[config.mk]
export PLATFORM = asap7
export DESIGN_NAME = fir_tap_sequencer_flat
export DESIGN_NICKNAME = d
export VERILOG_FILES = /design/src/rtl/fir_ctrl_pkg.sv /design/src/rtl/fir_tap_sequencer_if.sv /design/src/rtl/fir_tap_sequencer_tap_counter.sv /design/src/rtl/fir_tap_sequencer.sv /design/src/flat_wrapper.sv
export SDC_FILE = /design/constraint.sdc
export NUM_CORES = 1
export LEC_CHECK = 0
export ABC_CLOCK_PERIOD_IN_PS = 440
export BUFFER_PORTS_ARGS = -buffer_cell BUFx2_ASAP7_75t_R
export CAP_MARGIN = 10
export CORE_ASPECT_RATIO = 1.25
export CORE_MARGIN = 2
export CORE_UTILIZATION = 55
export CORNER = TC
export CTS_CLUSTER_DIAMETER = 5
export CTS_CLUSTER_SIZE = 24
export DETAILED_ROUTE_END_ITERATION = 16
export GPL_TIMING_DRIVEN = 0
export MAX_ROUTING_LAYER = M5
export PLACE_DENSITY = 0.9
export SYNTH_ARGS = -nofsm -noshare
export SYNTH_HDL_FRONTEND = slang
export SYNTH_HIERARCHICAL = 1
export SYNTH_MINIMUM_KEEP_SIZE = 0
export SYNTH_SLANG_ARGS = --single-unit
[constraint.sdc]
# times in ps, capacitances in fF
create_clock -name clk -period 440 [get_ports clk]
set_clock_uncertainty 5 [all_clocks]
set_input_delay 0 -clock clk [delete_from_list [all_inputs] [get_ports clk]]
set_output_delay 0 -clock clk [all_outputs]
set_load 5 [all_outputs]
[src/rtl/fir_ctrl_pkg.sv]
// Shared types and default sizing for the FIR tap sequencer.
package fir_ctrl_pkg;

  localparam int DATA_W  = 16;
  localparam int DEPTH   = 64;
  localparam int MAC_LAT = 2;

  typedef enum logic [2:0] {
    IDLE,
    SHIFT,
    SWEEP,
    DRAIN,
    DONE
  } seq_state_t;

endpackage

[src/rtl/fir_tap_sequencer_if.sv]
// Sample-in / result-out handshakes plus the delay-line and MAC controls.
interface fir_tap_sequencer_if #(
  parameter int DATA_W = 16,
  parameter int ADDR_W = 6
);
  logic              in_valid;
  logic              in_ready;
  logic [DATA_W-1:0] in_data;
  logic [ADDR_W:0]   ntaps;
  logic              sr_shift;
  logic [DATA_W-1:0] sr_din;
  logic [ADDR_W-1:0] sr_address;
  logic              mac_en;
  logic              mac_clr;
  logic              mac_last;
  logic              busy;
  logic              out_valid;
  logic              out_ready;

  modport slave (
    input  in_valid, in_data, ntaps, out_ready,
    output in_ready, sr_shift, sr_din, sr_address,
           mac_en, mac_clr, mac_last, busy, out_valid
  );

  modport master (
    output in_valid, in_data, ntaps, out_ready,
    input  in_ready, sr_shift, sr_din, sr_address,
           mac_en, mac_clr, mac_last, busy, out_valid
  );
endinterface

[src/rtl/fir_tap_sequencer_tap_counter.sv]
// Up-counter with clear, enable and a terminal-count compare; saturates at the terminal value.
module tap_counter #(
  parameter int WIDTH = 6,
  parameter int CMP_W = WIDTH + 1
) (
  input  logic             clk,
  input  logic             rst,
  input  logic             clr_i,
  input  logic             en_i,
  input  logic [CMP_W-1:0] last_i,
  output logic [WIDTH-1:0] cnt_o,
  output logic             tc_o
);
  logic [WIDTH-1:0] cnt_q, cnt_d;

  // Compare at the wider width so a full-depth terminal value still fits.
  assign tc_o  = (CMP_W'(cnt_q) == last_i);
  assign cnt_o = cnt_q;

  // Next count: clear wins, otherwise step until the terminal count is reached.
  always_comb begin
    cnt_d = cnt_q;
    if (clr_i) begin
      cnt_d = '0;
    end else if (en_i && !tc_o) begin
      cnt_d = cnt_q + WIDTH'(1);
    end
  end

  // Count register.
  always_ff @(posedge clk or negedge rst) begin
    if (!rst) cnt_q <= '0;
    else      cnt_q <= cnt_d;
  end
endmodule

[src/rtl/fir_tap_sequencer.sv]
// FIR tap sequencer: accept a sample, shift it in, sweep the taps, drain the MAC, hold the result.
//
// state | meaning
// IDLE  | waiting for a sample (in_ready=1)
// SHIFT | one-cycle push of the captured sample into the delay line
// SWEEP | walk addresses 0..ntaps-1 with mac_en
// DRAIN | wait MAC_LAT cycles for the MAC pipeline
// DONE  | out_valid held until the consumer takes it
module fir_tap_sequencer #(
  parameter int dataWidth = fir_ctrl_pkg::DATA_W,
  parameter int size      = fir_ctrl_pkg::DEPTH,
  parameter int addrWidth = $clog2(size),
  parameter int MAC_LAT   = fir_ctrl_pkg::MAC_LAT
) (
  input logic                clk,
  input logic                rst,
  fir_tap_sequencer_if.slave bus
);
  import fir_ctrl_pkg::*;

  localparam int                 DW     = (MAC_LAT > 0) ? $clog2(MAC_LAT + 1) : 1;
  localparam logic [addrWidth:0] SIZE_C = (addrWidth + 1)'(size);
  localparam logic [addrWidth:0] ONE_C  = (addrWidth + 1)'(1);

  seq_state_t             state_q, state_d;
  logic [dataWidth-1:0]   data_q, data_d;
  logic [addrWidth:0]     ntaps_q, ntaps_d;
  logic [addrWidth:0]     ntaps_clamped;
  logic [addrWidth:0]     sweep_last;
  logic [addrWidth-1:0]   sweep_cnt;
  logic                   sweep_tc;
  logic                   drain_tc;

  // A zero tap count still produces one MAC cycle; anything past the line depth is cut to it.
  assign ntaps_clamped = (bus.ntaps == '0)    ? ONE_C  :
                         (bus.ntaps > SIZE_C) ? SIZE_C : bus.ntaps;
  assign sweep_last    = ntaps_q - ONE_C;

  tap_counter #(.WIDTH(addrWidth), .CMP_W(addrWidth + 1)) u_sweep_cnt (
    .clk    (clk),
    .rst    (rst),
    .clr_i  (state_q == SHIFT),
    .en_i   (state_q == SWEEP),
    .last_i (sweep_last),
    .cnt_o  (sweep_cnt),
    .tc_o   (sweep_tc)
  );

  if (MAC_LAT > 0) begin : g_drain
    localparam logic [DW:0] DRAIN_LAST = (DW + 1)'(MAC_LAT - 1);
    logic [DW-1:0] dcnt_unused;
    tap_counter #(.WIDTH(DW), .CMP_W(DW + 1)) u_drain_cnt (
      .clk    (clk),
      .rst    (rst),
      .clr_i  (state_q != DRAIN),
      .en_i   (state_q == DRAIN),
      .last_i (DRAIN_LAST),
      .cnt_o  (dcnt_unused),
      .tc_o   (drain_tc)
    );
  end else begin : g_no_drain
    assign drain_tc = 1'b1;
  end

  // Next-state and Moore output decode.
  always_comb begin
    state_d        = state_q;
    data_d         = data_q;
    ntaps_d        = ntaps_q;
    bus.in_ready   = 1'b0;
    bus.sr_shift   = 1'b0;
    bus.sr_din     = '0;
    bus.sr_address = '0;
    bus.mac_en     = 1'b0;
    bus.mac_clr    = 1'b0;
    bus.mac_last   = 1'b0;
    bus.out_valid  = 1'b0;
    bus.busy       = (state_q != IDLE);
    case (state_q)
      IDLE: begin
        bus.in_ready = 1'b1;
        if (bus.in_valid) begin
          state_d = SHIFT;
          data_d  = bus.in_data;
          ntaps_d = ntaps_clamped;
        end
      end
      SHIFT: begin
        bus.sr_shift = 1'b1;
        bus.sr_din   = data_q;
        state_d      = SWEEP;
      end
      SWEEP: begin
        bus.sr_address = sweep_cnt;
        bus.mac_en     = 1'b1;
        bus.mac_clr    = (sweep_cnt == '0);
        bus.mac_last   = sweep_tc;
        if (sweep_tc) state_d = (MAC_LAT > 0) ? DRAIN : DONE;
      end
      DRAIN: begin
        if (drain_tc) state_d = DONE;
      end
      DONE: begin
        bus.out_valid = 1'b1;
        if (bus.out_ready) state_d = IDLE;
      end
      default: state_d = IDLE;
    endcase
  end

  // State, captured sample and clamped tap count.
  always_ff @(posedge clk or negedge rst) begin
    if (!rst) begin
      state_q <= IDLE;
      data_q  <= '0;
      ntaps_q <= ONE_C;
    end else begin
      state_q <= state_d;
      data_q  <= data_d;
      ntaps_q <= ntaps_d;
    end
  end
endmodule

[src/flat_wrapper.sv]
// flat-port wrapper written by rule: the top's interface ports become plain ports
module fir_tap_sequencer_flat import fir_ctrl_pkg::*;
#(
  parameter int dataWidth = fir_ctrl_pkg::DATA_W,
  parameter int size      = fir_ctrl_pkg::DEPTH,
  parameter int addrWidth = $clog2(size),
  parameter int MAC_LAT   = fir_ctrl_pkg::MAC_LAT
)
  (clk, rst, bus_in_valid, bus_in_data, bus_ntaps, bus_out_ready, bus_in_ready, bus_sr_shift, bus_sr_din, bus_sr_address, bus_mac_en, bus_mac_clr, bus_mac_last, bus_busy, bus_out_valid);
  fir_tap_sequencer_if bus_i ();
  input logic clk;
  input logic rst;
  input wire logic [$bits(bus_i.in_valid)-1:0] bus_in_valid;
  input wire logic [$bits(bus_i.in_data)-1:0] bus_in_data;
  input wire logic [$bits(bus_i.ntaps)-1:0] bus_ntaps;
  input wire logic [$bits(bus_i.out_ready)-1:0] bus_out_ready;
  output wire logic [$bits(bus_i.in_ready)-1:0] bus_in_ready;
  output wire logic [$bits(bus_i.sr_shift)-1:0] bus_sr_shift;
  output wire logic [$bits(bus_i.sr_din)-1:0] bus_sr_din;
  output wire logic [$bits(bus_i.sr_address)-1:0] bus_sr_address;
  output wire logic [$bits(bus_i.mac_en)-1:0] bus_mac_en;
  output wire logic [$bits(bus_i.mac_clr)-1:0] bus_mac_clr;
  output wire logic [$bits(bus_i.mac_last)-1:0] bus_mac_last;
  output wire logic [$bits(bus_i.busy)-1:0] bus_busy;
  output wire logic [$bits(bus_i.out_valid)-1:0] bus_out_valid;
  assign bus_i.in_valid = bus_in_valid;
  assign bus_i.in_data = bus_in_data;
  assign bus_i.ntaps = bus_ntaps;
  assign bus_i.out_ready = bus_out_ready;
  assign bus_in_ready = bus_i.in_ready;
  assign bus_sr_shift = bus_i.sr_shift;
  assign bus_sr_din = bus_i.sr_din;
  assign bus_sr_address = bus_i.sr_address;
  assign bus_mac_en = bus_i.mac_en;
  assign bus_mac_clr = bus_i.mac_clr;
  assign bus_mac_last = bus_i.mac_last;
  assign bus_busy = bus_i.busy;
  assign bus_out_valid = bus_i.out_valid;
  fir_tap_sequencer #(.dataWidth(dataWidth), .size(size), .addrWidth(addrWidth), .MAC_LAT(MAC_LAT)) u_core (.clk(clk), .rst(rst), .bus(bus_i));
endmodule
# Yosys cells after proc, flatten, opt, wreduce, memory -nomap -nowiden
# Cells that the tools add are included.
# op_classes
addsub	3
n_eq_ne	11
reduce_logical	12
muxes	19
magnitude_cmp	1
# op_table
operator	count
$mux 6	3
$mux 16	1
$pmux 3 s5	1
$mux 7	2
$mux 3	4
$eq 6x7->1	1
$gt 7x7->1 const B	1
$logic_not 7->1	1
$sub 7x1->7 const B	1
$add 6x1->6 const B	1
$eq 3x2->1 const B	2
$logic_not 6->1	1
$mux 1	6
$mux 2	2
$ne 2x1->1 const B	2
$ne 2x2->1 const B	2
$reduce_and 4->1	1
$reduce_bool 2->1	2
$eq 3x1->1 const B	1
$eq 3x3->1 const B	1
$logic_not 3->1	1
$ne 3x2->1 const B	1
$reduce_bool 3->1	1
$add 2x1->2 const B	1
4 further kinds	6
# word_totals
regBits	34

# Logic depth before layout (Yosys ltp)
# Gate-level depths: netlist of run 1.
# logic_depth
ltp_word	6
ltp_mapped	10
ltp_nobuf	10

# Hierarchy
# Netlist of run 1, hierarchy kept.
# modules_own_cells
mod	n_inst	area_each_um2	cells_per_inst	seq_area_each_um2
fir_tap_sequencer	1	21.724	153	9.856
tap_counter (u_core.u_sweep_cnt)	1	6.094	43	2.274
tap_counter (u_core.g_drain.u_drain_cnt)	1	2.435	21	0.758

# Worst setup path before layout of run 1
# Ideal clock, no wire load.
# synth_timing
kind	register -> register
from	register u_core.ntaps_q[0]
to	register u_core.u_sweep_cnt.cnt_q[1] (netlist: u_core/u_sweep_cnt/cnt_o[1])
synth_period_minus_slack_ps	352.6
arrival_ps	328.8
path_stages_with_launch	10
slack_ps	87.4
t_required_ps	416.2
path_buffers	0
cell_sequence	DFFASRHQNx1 > AND3x1 > AND2x2 > NAND2x1 > XOR2x2 > XNOR2x2 > OR3x1 > OA211x2 > XNOR2x1 > AND2x2
# synth_via
elab_chain_len	5
# synth_lines
item	line_no	text
start, declared	fir_tap_sequencer.sv:27	logic [addrWidth:0] ntaps_q, ntaps_d;
start signal, assigned	fir_tap_sequencer.sv:120	ntaps_q <= ntaps_d;
$sub 7x1->7	fir_tap_sequencer.sv:37	assign sweep_last = ntaps_q - ONE_C;
net u_core.sweep_last[5]	fir_tap_sequencer.sv:29	logic [addrWidth:0] sweep_last;
$eq 6x7->1	fir_tap_sequencer_tap_counter.sv:17	assign tc_o = (CMP_W'(cnt_q) == last_i);
$logic_not 1->1	fir_tap_sequencer_tap_counter.sv:25	end else if (en_i && !tc_o) begin
$logic_and 1x1->1	fir_tap_sequencer_tap_counter.sv:25	
$reduce_bool 2->1 (no line)	--	
end signal, assigned	fir_tap_sequencer_tap_counter.sv:33	else cnt_q <= cnt_d;
end, declared	fir_tap_sequencer_tap_counter.sv:14	logic [WIDTH-1:0] cnt_q, cnt_d;
# The timed path passes the listed nets, and every way through them passes these cells.
# A chain may end at the register's enable or synchronous reset.

# Worst setup path in the final report of run 1
# layout_timing
from	register u_core.ntaps_q[0]
to	output port bus_mac_last
# layout_via
elab_chain_len	3
# layout_lines
item	line_no	text
$sub 7x1->7	fir_tap_sequencer.sv:37	
net u_core.sweep_last[5]	fir_tap_sequencer.sv:29	
$eq 6x7->1	fir_tap_sequencer_tap_counter.sv:17	
net u_core.sweep_tc	fir_tap_sequencer.sv:31	logic sweep_tc;
$mux 1	fir_tap_sequencer.sv:79	case (state_q)
end, declared	flat_wrapper.sv:23	output wire logic [$bits(bus_i.mac_last)-1:0] bus_mac_last;
# The timed path passes the listed nets, and every way through them passes these cells.

==> out/metrics.csv, run 1 <==
metric;value;unit
Finish-stage setup viols;0;
Critical Path AT;406;ps
Worst Max-Slew Pin Slew;143;ps
Die Ht;12.3;µm
status;finished, final reports clean;
type of origin of the critical path;flip-flop;
Peak VDD IR;0.00316;V
Tot GR Track Use;9.36;%
ANT cells;0;
post-synthesis simple-gate area fraction;25.8;%
clk sinks;34;
Worst-Skew Late Latency;53;ps
top cells by count, synth;DFFASRHQNx1, NOR2x1, INVx1;
Routed Antenna Nets;0;
gpl congestion;0.580;
vias in the first global route;2573;
Die Area;131;µm²
max_slew headroom;55.2;%
share of layout cells above drive strength 1;52.6;%
pwr/cell area;14100;nW/µm²
core area;52.9;µm²
Vias;2595;
Synth Instances;217;
synth top area cells;DFFASRHQNx1, NOR2x1, AO21x2;
Final Critical Period;411;ps
post-synthesis cell type count;29;
FMAX;2430;MHz
main combinational cell family by area after synthesis;simple AND/OR/NAND/NOR gates;
H-tree depth;2;
RSZ-0062 raised after global routing;false;
final hold vios;0;
critical path type;reg2out;
critical path peak fanout;8;
first-pass GRT wire length;1200;µm
# IOs;56;
post-synthesis compound-gate area fraction;14.1;%
Slew Limit Fails;0;
port buffer count;55;
largest net degree at the start of global routing;34;
# rows;30;
Avg Inst Size Synth;0.139;µm²
dpl hpwl;471;µm
CP Capture Type;output pin;
Initial Utilization;57.2;%
routed len/inst;1.62;µm
Adder-Cell Fraction of Synth Area;0;%
DRT iter0 DRCs;62;
Leak;34.0;nW
share of flip-flops with an asynchronous set or reset;100;%
fin util;84.0;%
Clk pin slew, worst setup/hold paths;33;ps
DRC Markers;0;
clk buf depth;2;
CTS resizes;0;
die width;10.6;µm
via/cell ratio;5.60;
Yosys warning count;35;
register area share after synthesis;42.6;%
total grt overflow;0;
CTS tree;built;
final worst slack;29.2;ps
xor-xnor portion of the synthesized cell area;8.67;%
ys flop type;DFFASRHQNx1;
area leader, netlist;DFFASRHQNx1;
maxcap violations;0;
Final nets;429;
Hold/Removal Path Class;in2reg;
synth-to-layout area growth;46.9;%
cell area after synthesis;30.3;µm²
clock tree root buffer cell;BUFx2;
setup tns final;0;ps
final hold slack;6.11;ps
period utilization;93.4;%
Num CTS Buffers;5;
most common cell in the netlist;DFFASRHQNx1;
Synth top area share;42.6;%
Detailed Routing Iterations Pass 1;4;
Worst Path Required;435;ps
Yosys reg bits;34;
pre-CTS setup slack;69.1;ps
final wirelength;751;µm
## final timing paths
kind	startpoint	endpoint	slack, ps	cells past startpoint
max	u_core/ntaps_q[0]	bus_mac_last	29	9
min	bus_ntaps[6]	u_core/ntaps_q[6]	6	4
max reg2reg	u_core/ntaps_q[0]	u_core/state_q[0]	64	10
min reg2reg	u_core/ntaps_q[0]	u_core/ntaps_q[0]	67	1
max in group asynchronous	rst	u_core/ntaps_q[1]	353	6
min in group asynchronous	rst	u_core/ntaps_q[0]	7	6
## cell usage in the layout, fill, tap and decap left out
| cell type | n |
|---|---|
| BUFx12f | 2 |
| TIELOx1 | 4 |
| XNOR2x2 | 9 |
| AND2x2 | 13 |
| INVx2 | 1 |
| NOR2x1 | 33 |
| BUFx6f | 2 |
| OA21x2 | 4 |
| INVx5 | 1 |
| BUFx4f | 1 |
| BUFx3 | 2 |
| AND2x4 | 1 |
| OAI21x1 | 8 |
| OR4x1 | 5 |
| OA211x2 | 7 |
| NOR3x1 | 1 |
| AND3x1 | 10 |
| INVx1 | 27 |
| AO21x1 | 3 |
| OR3x1 | 16 |
| BUFx2 | 146 |
| INVx3 | 2 |
| NAND2x1 | 5 |
| AO21x2 | 17 |
| XOR2x2 | 3 |
| NOR2x2 | 1 |
| TIEHIx1 | 39 |
| AND4x1 | 1 |
| DFFASRHQNx1 | 34 |
| XNOR2x1 | 4 |
| AOI21x1 | 1 |
## metal layers
layer,GRT usage (%),vias up,wire (µm)
M1,-,1017,-
M2,12.2,1342,216
M3,16.4,199,400
M4,2.71,37,83
M5,3.39,0,51
M6,-,0,0
M7,-,-,0
## critical path, cell delays in order (launching register included)
cell	delay, ps
DFFASRHQNx1	84
AND3x1	39
AND2x2	28
NAND2x1	11
XOR2x2	35
XNOR2x2	34
OR3x1	41
NOR2x2	28
AND2x2	25
BUFx2	26
## metrics by stage
step	power (W)	cells	instance area, µm²
floorplan	0.000480	256	32.0
global placement	0.000524	371	37.7
detailed placement	0.000530	371	37.7
CTS	0.000620	463	44.5
global route	0.000649	463	44.5
finish	0.000627	463	44.5
## sequential cells by signal, summed over array words and instances, names as in the netlist
signal                            cells
u_core/g_drain.u_drain_cnt/cnt_o      2
u_core/u_sweep_cnt/cnt_o              6
u_core/ntaps_q                        7
u_core/state_q                        3
u_core/data_q                        16
## final cells by class
class	instances	area [µm²]
tap	60	1.75
sequential	34	12.9
multi-input combinational	142	14.7
timing repair buffer	139	10.1
tie	43	1.88
buffer	9	1.25
clock inverter	3	0.248
fill	203	8.47
clock buffer	5	0.365
inverter	28	1.24
## power breakdown
part           switching (W)  leakage [nW]  internal (W)
Sequential         0.0000483          5.71      0.000145
Clock              0.0000333         0.622     0.0000149
Combinational       0.000171          27.7      0.000215
## repair_timing
| action | 4_1_cts | 5_1_grt |
|---|---|---|
| setup buffers | 0 | 0 |
| endpoints found under the setup margin | 0 | 0 |
| hold buffers | 84 | 0 |
| endpoints found under the hold margin | 59 | 0 |
## logic make-up (layout without fill, tap and decap cells)
| logic type | after synthesis | after routing |
|---|---|---|
| and+or+nand+nor | 86 | 86 |
| AOI/OAI and AO/OA | 40 | 40 |
| buffers and inverters | 37 | 184 |
| other | 4 | 43 |
| DFF | 34 | 34 |
| xor gates and xnor gates | 16 | 16 |
(Power assumes the default switching activity.)
==> run 2, diff against run 1 <==
Settings changed: ABC_CLOCK_PERIOD_IN_PS 440 to 520, CORE_UTILIZATION 55 to 59, PLACE_DENSITY 0.9 to 0.95.
Clock period 440 ps to 520 ps, I/O delays scaled along.
==> out/metrics.csv, run 2 (synthesis gave the netlist of run 1 again) <==
metric;value;unit
FF/Latch Area;12.9;µm²
pwr/cell area;12000;nW/µm²
status;finished, final reports clean;
FMAX;2410;MHz
DRC Markers;0;
RSZ-0062 raised after global routing;false;
Worst Path Required;515;ps
crit path from;u_core/ntaps_q[0];
max_slew headroom;53.7;%
clock tree root buffer cell;BUFx2;
maxcap violations;0;
clk buf depth;2;
synth-to-layout area growth;45.5;%
final hold vios;0;
filler cell count;178;
# rows;29;
Hold/Removal Path Class;in2reg;
Multi-input gate area;14.7;µm²
Die Ht;12.0;µm
via/cell ratio;5.81;
worst hold start;bus_ntaps[6];
critical path peak fanout;8;
port buffer count;55;
Critical Path AT;410;ps
Detailed Routing Iterations Pass 1;4;
gpl congestion;0.570;
H-tree depth;2;
Num CTS Buffers;5;
Biggest register;u_core/data_q;
final wirelength;830;µm
vias in the first global route;2634;
period utilization;79.7;%
most frequent cells in the layout;BUFx2, TIEHIx1, DFFASRHQNx1;
Clk pin slew, worst setup/hold paths;36;ps
Slew Limit Fails;0;
first-pass GRT wire length;1300;µm
core area;49.5;µm²
Leak;33.6;nW
Worst-Skew Late Latency;56;ps
type of origin of the critical path;flip-flop;
critical path type;reg2out;
dpl hpwl;482;µm
# IOs;56;
clk sinks;34;
CP Capture Type;output pin;
Reg-to-Reg Start;u_core/ntaps_q[0];
commonest non-fill, non-tap cell in the layout;BUFx2;
total grt overflow;0;
DRT iter0 DRCs;62;
ANT cells;0;
final worst slack;105;ps
fin util;89.0;%
Finish-stage setup viols;0;
setup tns final;0;ps
post-CTS setup buffer count;0;
die width;10.4;µm
Peak VDD IR;0.00266;V
CTS tree;built;
Largest register FFs;16;
Vias;2649;
pre-CTS setup slack;151;ps
Initial Utilization;61.2;%
Routed Antenna Nets;0;
Tot GR Track Use;10.6;%
largest net degree at the start of global routing;34;
Final Critical Period;415;ps
routed len/inst;1.82;µm
share of layout cells above drive strength 1;52.0;%
overall power;0.000529;W
Final nets;424;
Worst Max-Slew Pin Slew;148;ps
Die Area;125;µm²
## run 2: cell types whose count changed in the layout (fill, tap and decap cells not counted)
cell,previous run,this run
BUFx2,146,141
## run 2: layer usage
| layer | part of all wire (%) | global-route usage [%] | routed length (µm) |
|---|---|---|---|
| M3 | 54 | 18.6 | 448 |
| M4 | 10 | 2.38 | 87 |
| M6 | 0 | - | 0 |
| M7 | 0 | - | 0 |
| M5 | 5.7 | 3.63 | 47 |
| M2 | 30 | 14.4 | 246 |
## run 2: path summary, 6_finish.rpt
kind	endpoint	slack, ps	cells after the start
setup / recovery	bus_mac_last	105	9
hold / removal	u_core/ntaps_q[6]	4	4
setup reg to reg	u_core/state_q[0]	142	10
hold reg to reg	u_core/ntaps_q[3]	56	1
max in group asynchronous	u_core/ntaps_q[2]	428	6
min in group asynchronous	u_core/ntaps_q[0]	9	6
## run 2: report_power, final
part | switching [W] | internal (W) | total [W]
sequential | 0.0000415 | 0.000123 | 0.000164
clock | 0.0000296 | 0.0000126 | 0.0000422
combinational | 0.000144 | 0.000178 | 0.000323
total | 0.000216 | 0.000314 | 0.000529
## run 2: what timing repair did
| action | CTS | global route |
|---|---|---|
| resized for setup | 0 | 0 |
| endpoints found under the hold margin | 59 | 0 |
| hold buffers | 79 | 0 |
## run 2: area by class of cell
type,instances,share of cell area [%]
multi-input combinational,142,33.4
inverter,28,2.81
clock buffer,5,0.828
sequential,34,29.3
tap,58,3.84
buffer,9,2.85
clock inverter,3,0.563
tie,43,4.27
timing repair buffer,134,22.2
## run 2: per-stage QoR
stage | cell area, µm² | std cells | hold WS (ps)
after floorplan | 32.0 | 256 | -31.7
after global placement | 37.7 | 369 | 22.7
after detailed placement | 37.7 | 369 | 23.0
after CTS | 44.0 | 456 | 1.37
after global routing | 44.0 | 456 | 2.67
final | 44.0 | 456 | 4.00
## run 2: critical path: stages (launching register included)
cell,delay [ps]
DFFASRHQNx1,86
AND3x1,40
AND2x2,29
NAND2x1,13
XOR2x2,37
XNOR2x2,34
OR3x1,39
NOR2x2,26
AND2x2,25
BUFx2,27
==> run 3, diff against run 2 <==
Settings changed: ABC_AREA set to 1, ABC_CLOCK_PERIOD_IN_PS 520 to 410, CORE_UTILIZATION 59 to 56, PLACE_DENSITY 0.95 to 0.9.
Clock period 520 ps to 410 ps, I/O delays scaled along.
==> out/metrics.csv, run 3 <==
metric;value;unit
fin util;82.2;%
most frequent cells in the layout;BUFx2, INVx1, TIEHIx1;
most common cell in the netlist;INVx1;
Biggest register;u_core/data_q;
post-synthesis cell type count;29;
Avg Inst Size Synth;0.129;µm²
Leak;38.3;nW
Yosys warning count;35;
final hold vios;0;
Hold/Removal Path Class;in2reg;
maxcap violations;0;
Die Ht;12.9;µm
Worst path top cell family by delay;simple AND/OR/NAND/NOR gates;
cell area after synthesis;35.8;µm²
final worst slack;11.6;ps
core area;61.1;µm²
pwr/cell area;16200;nW/µm²
period utilization;97.2;%
commonest non-fill, non-tap cell in the layout;BUFx2;
clk sinks;34;
M4 wire len;131;µm
DRC Markers;0;
post-synthesis simple-gate area fraction;30.2;%
Routed Antenna Nets;0;
synth top area cells;DFFASRHQNx1, AND2x2, INVx1;
Largest register FFs;16;
largest net degree at the start of global routing;34;
ANT cells;0;
gpl congestion;0.632;
# rows;32;
M2 WL;295;µm
Final nets;486;
slowest CP cell;DFFASRHQNx1;
share of flip-flops with an asynchronous set or reset;100;%
xor-xnor portion of the synthesized cell area;9.53;%
main combinational cell family by area after synthesis;simple AND/OR/NAND/NOR gates;
status;finished, final reports clean;
top cells by count, synth;INVx1, DFFASRHQNx1, AND2x2;
FMAX;2510;MHz
final wirelength;1040;µm
clock tree root buffer cell;BUFx2;
Synth top area share;36.0;%
Vias;3179;
max_slew headroom;52.1;%
first-pass GRT wire length;1630;µm
M3 WL;561;µm
Worst Max-Slew Pin Slew;153;ps
share of layout cells above drive strength 1;47.2;%
Tot GR Track Use;11.7;%
RSZ-0062 raised after global routing;false;
CP Capture Type;flip-flop;
Worst-Skew Late Latency;54;ps
Slew Limit Fails;0;
CTS resizes;0;
via/cell ratio;6.07;
critical path type;reg2reg;
port buffer count;55;
pre-CTS setup slack;21.8;ps
Detailed Routing Iterations Pass 1;3;
Synth Instances;278;
die width;11.2;µm
critical path peak fanout;5;
area leader, netlist;DFFASRHQNx1;
Peak VDD IR;0.00419;V
Adder-Cell Fraction of Synth Area;0;%
clk buf depth;2;
post-synthesis compound-gate area fraction;13.7;%
Initial Utilization;58.6;%
Clk pin slew, worst setup/hold paths;36;ps
setup tns final;0;ps
Num CTS Buffers;5;
Buf/Inv on CP;1;
dpl hpwl;565;µm
crit-path cells;AND2x2 -> AND2x2 -> NAND2x1 -> XOR2x2 -> INVx1 -> AO22x1 -> OR4x1 -> NOR2x1 -> NOR3x1 -> NOR2x1 -> NAND2x1 -> OAI21x1;
DRT iter0 DRCs;91;
H-tree depth;2;
ys flop type;DFFASRHQNx1;
routed len/inst;1.99;µm
CTS tree;built;
crit-path max cell delay;83;ps
Finished Layout Cells;524;
Finish-stage setup viols;0;
# IOs;56;
type of origin of the critical path;flip-flop;
Yosys reg bits;34;
Die Area;144;µm²
Worst Path Required;439;ps
register area share after synthesis;36.0;%
placed cells;431;
vias in the first global route;3162;
Critical Path AT;427;ps
synth-to-layout area growth;40.3;%
total grt overflow;0;
Final Critical Period;398;ps
[run 3: changes by cell type after synthesis, moves of 11 or more]
cell,change
INVx1,+21
AO21x1,+15
NOR2x1,-11
OR3x1,-16
AO21x2,-17
AND2x2,+13
NAND2x1,+18
[run 3: layer usage]
layer | vias up | track usage, % | share of wire [%]
M3 | 306 | 20.4 | 54
M4 | 54 | 3.31 | 13
M7 | - | - | 0
M1 | 1169 | - | -
M5 | 0 | 3.18 | 5.0
M6 | 0 | - | 0
M2 | 1650 | 16.7 | 28
[run 3: cell type report]
| cell class | instances | area (µm²) |
|---|---|---|
| sequential | 34 | 12.9 |
| fill | 213 | 10.9 |
| clock buffer | 8 | 0.816 |
| tie | 38 | 1.66 |
| multi-input combinational | 178 | 19.1 |
| timing repair buffer | 140 | 10.2 |
| buffer | 13 | 1.44 |
| inverter | 49 | 2.17 |
| tap | 64 | 1.87 |
[run 3: power by group]
group          switching, W  internal [W]  leakage, nW
registers         0.0000233      0.000142         5.51
clock network     0.0000349     0.0000331        0.955
logic              0.000327      0.000255         31.8
total              0.000385      0.000430         38.3
[run 3: cells by family (layout without fill, tap and decap cells)]
family          count (synthesis)  in the layout
flops                          34             34
xor+xnor                       21             21
compound gates                 46             46
other cells                     4             38
simple gates                  111            111
buf+inv                        62            210
[run 3: path summary, 6_finish.rpt]
path / from / end / slack, ps / depth (start not counted)
setup / recovery: u_core/ntaps_q[0] / u_core/state_q[1] / 12 / 12
hold / removal: bus_ntaps[6] / u_core/ntaps_q[3] / 3 / 5
setup reg to reg: u_core/ntaps_q[0] / u_core/state_q[1] / 12 / 12
hold reg to reg: u_core/data_q[11] / u_core/data_q[11] / 81 / 3
max in group asynchronous: rst / u_core/u_sweep_cnt/cnt_o[1] / 319 / 6
min in group asynchronous: rst / u_core/ntaps_q[0] / 5 / 6
[run 3: repair_timing]
| action | CTS | global route |
|---|---|---|
| hold buffers | 82 | 0 |
| setup buffers | 0 | 3 |
| setup endpoints to repair | 0 | 4 |
| endpoints found under the hold margin | 58 | 0 |
[run 3: worst register-to-register path: cells and delay by family, from the launching register on]
kind / cells / stage delay (ps)
flip-flops: 1 / 83
AND/OR/NAND/NOR: 8 / 200
XOR/XNOR: 1 / 32
buffers and inverters: 1 / 14
AO/OA/AOI/OAI: 2 / 44
[run 3: metrics by stage]
| step | hold WS, ps | power, W | cell area, µm² |
|---|---|---|---|
| 6_report | 3.17 | 0.000815 | 50.2 |
| 5_1_grt | 1.69 | 0.000837 | 50.2 |
| 4_1_cts | 0.386 | 0.000785 | 50.0 |
| 3_5_place_dp | 19.0 | 0.000673 | 43.2 |
| 3_3_place_gp | 19.5 | 0.000665 | 43.2 |
| 2_1_floorplan | -31.7 | 0.000606 | 37.3 |
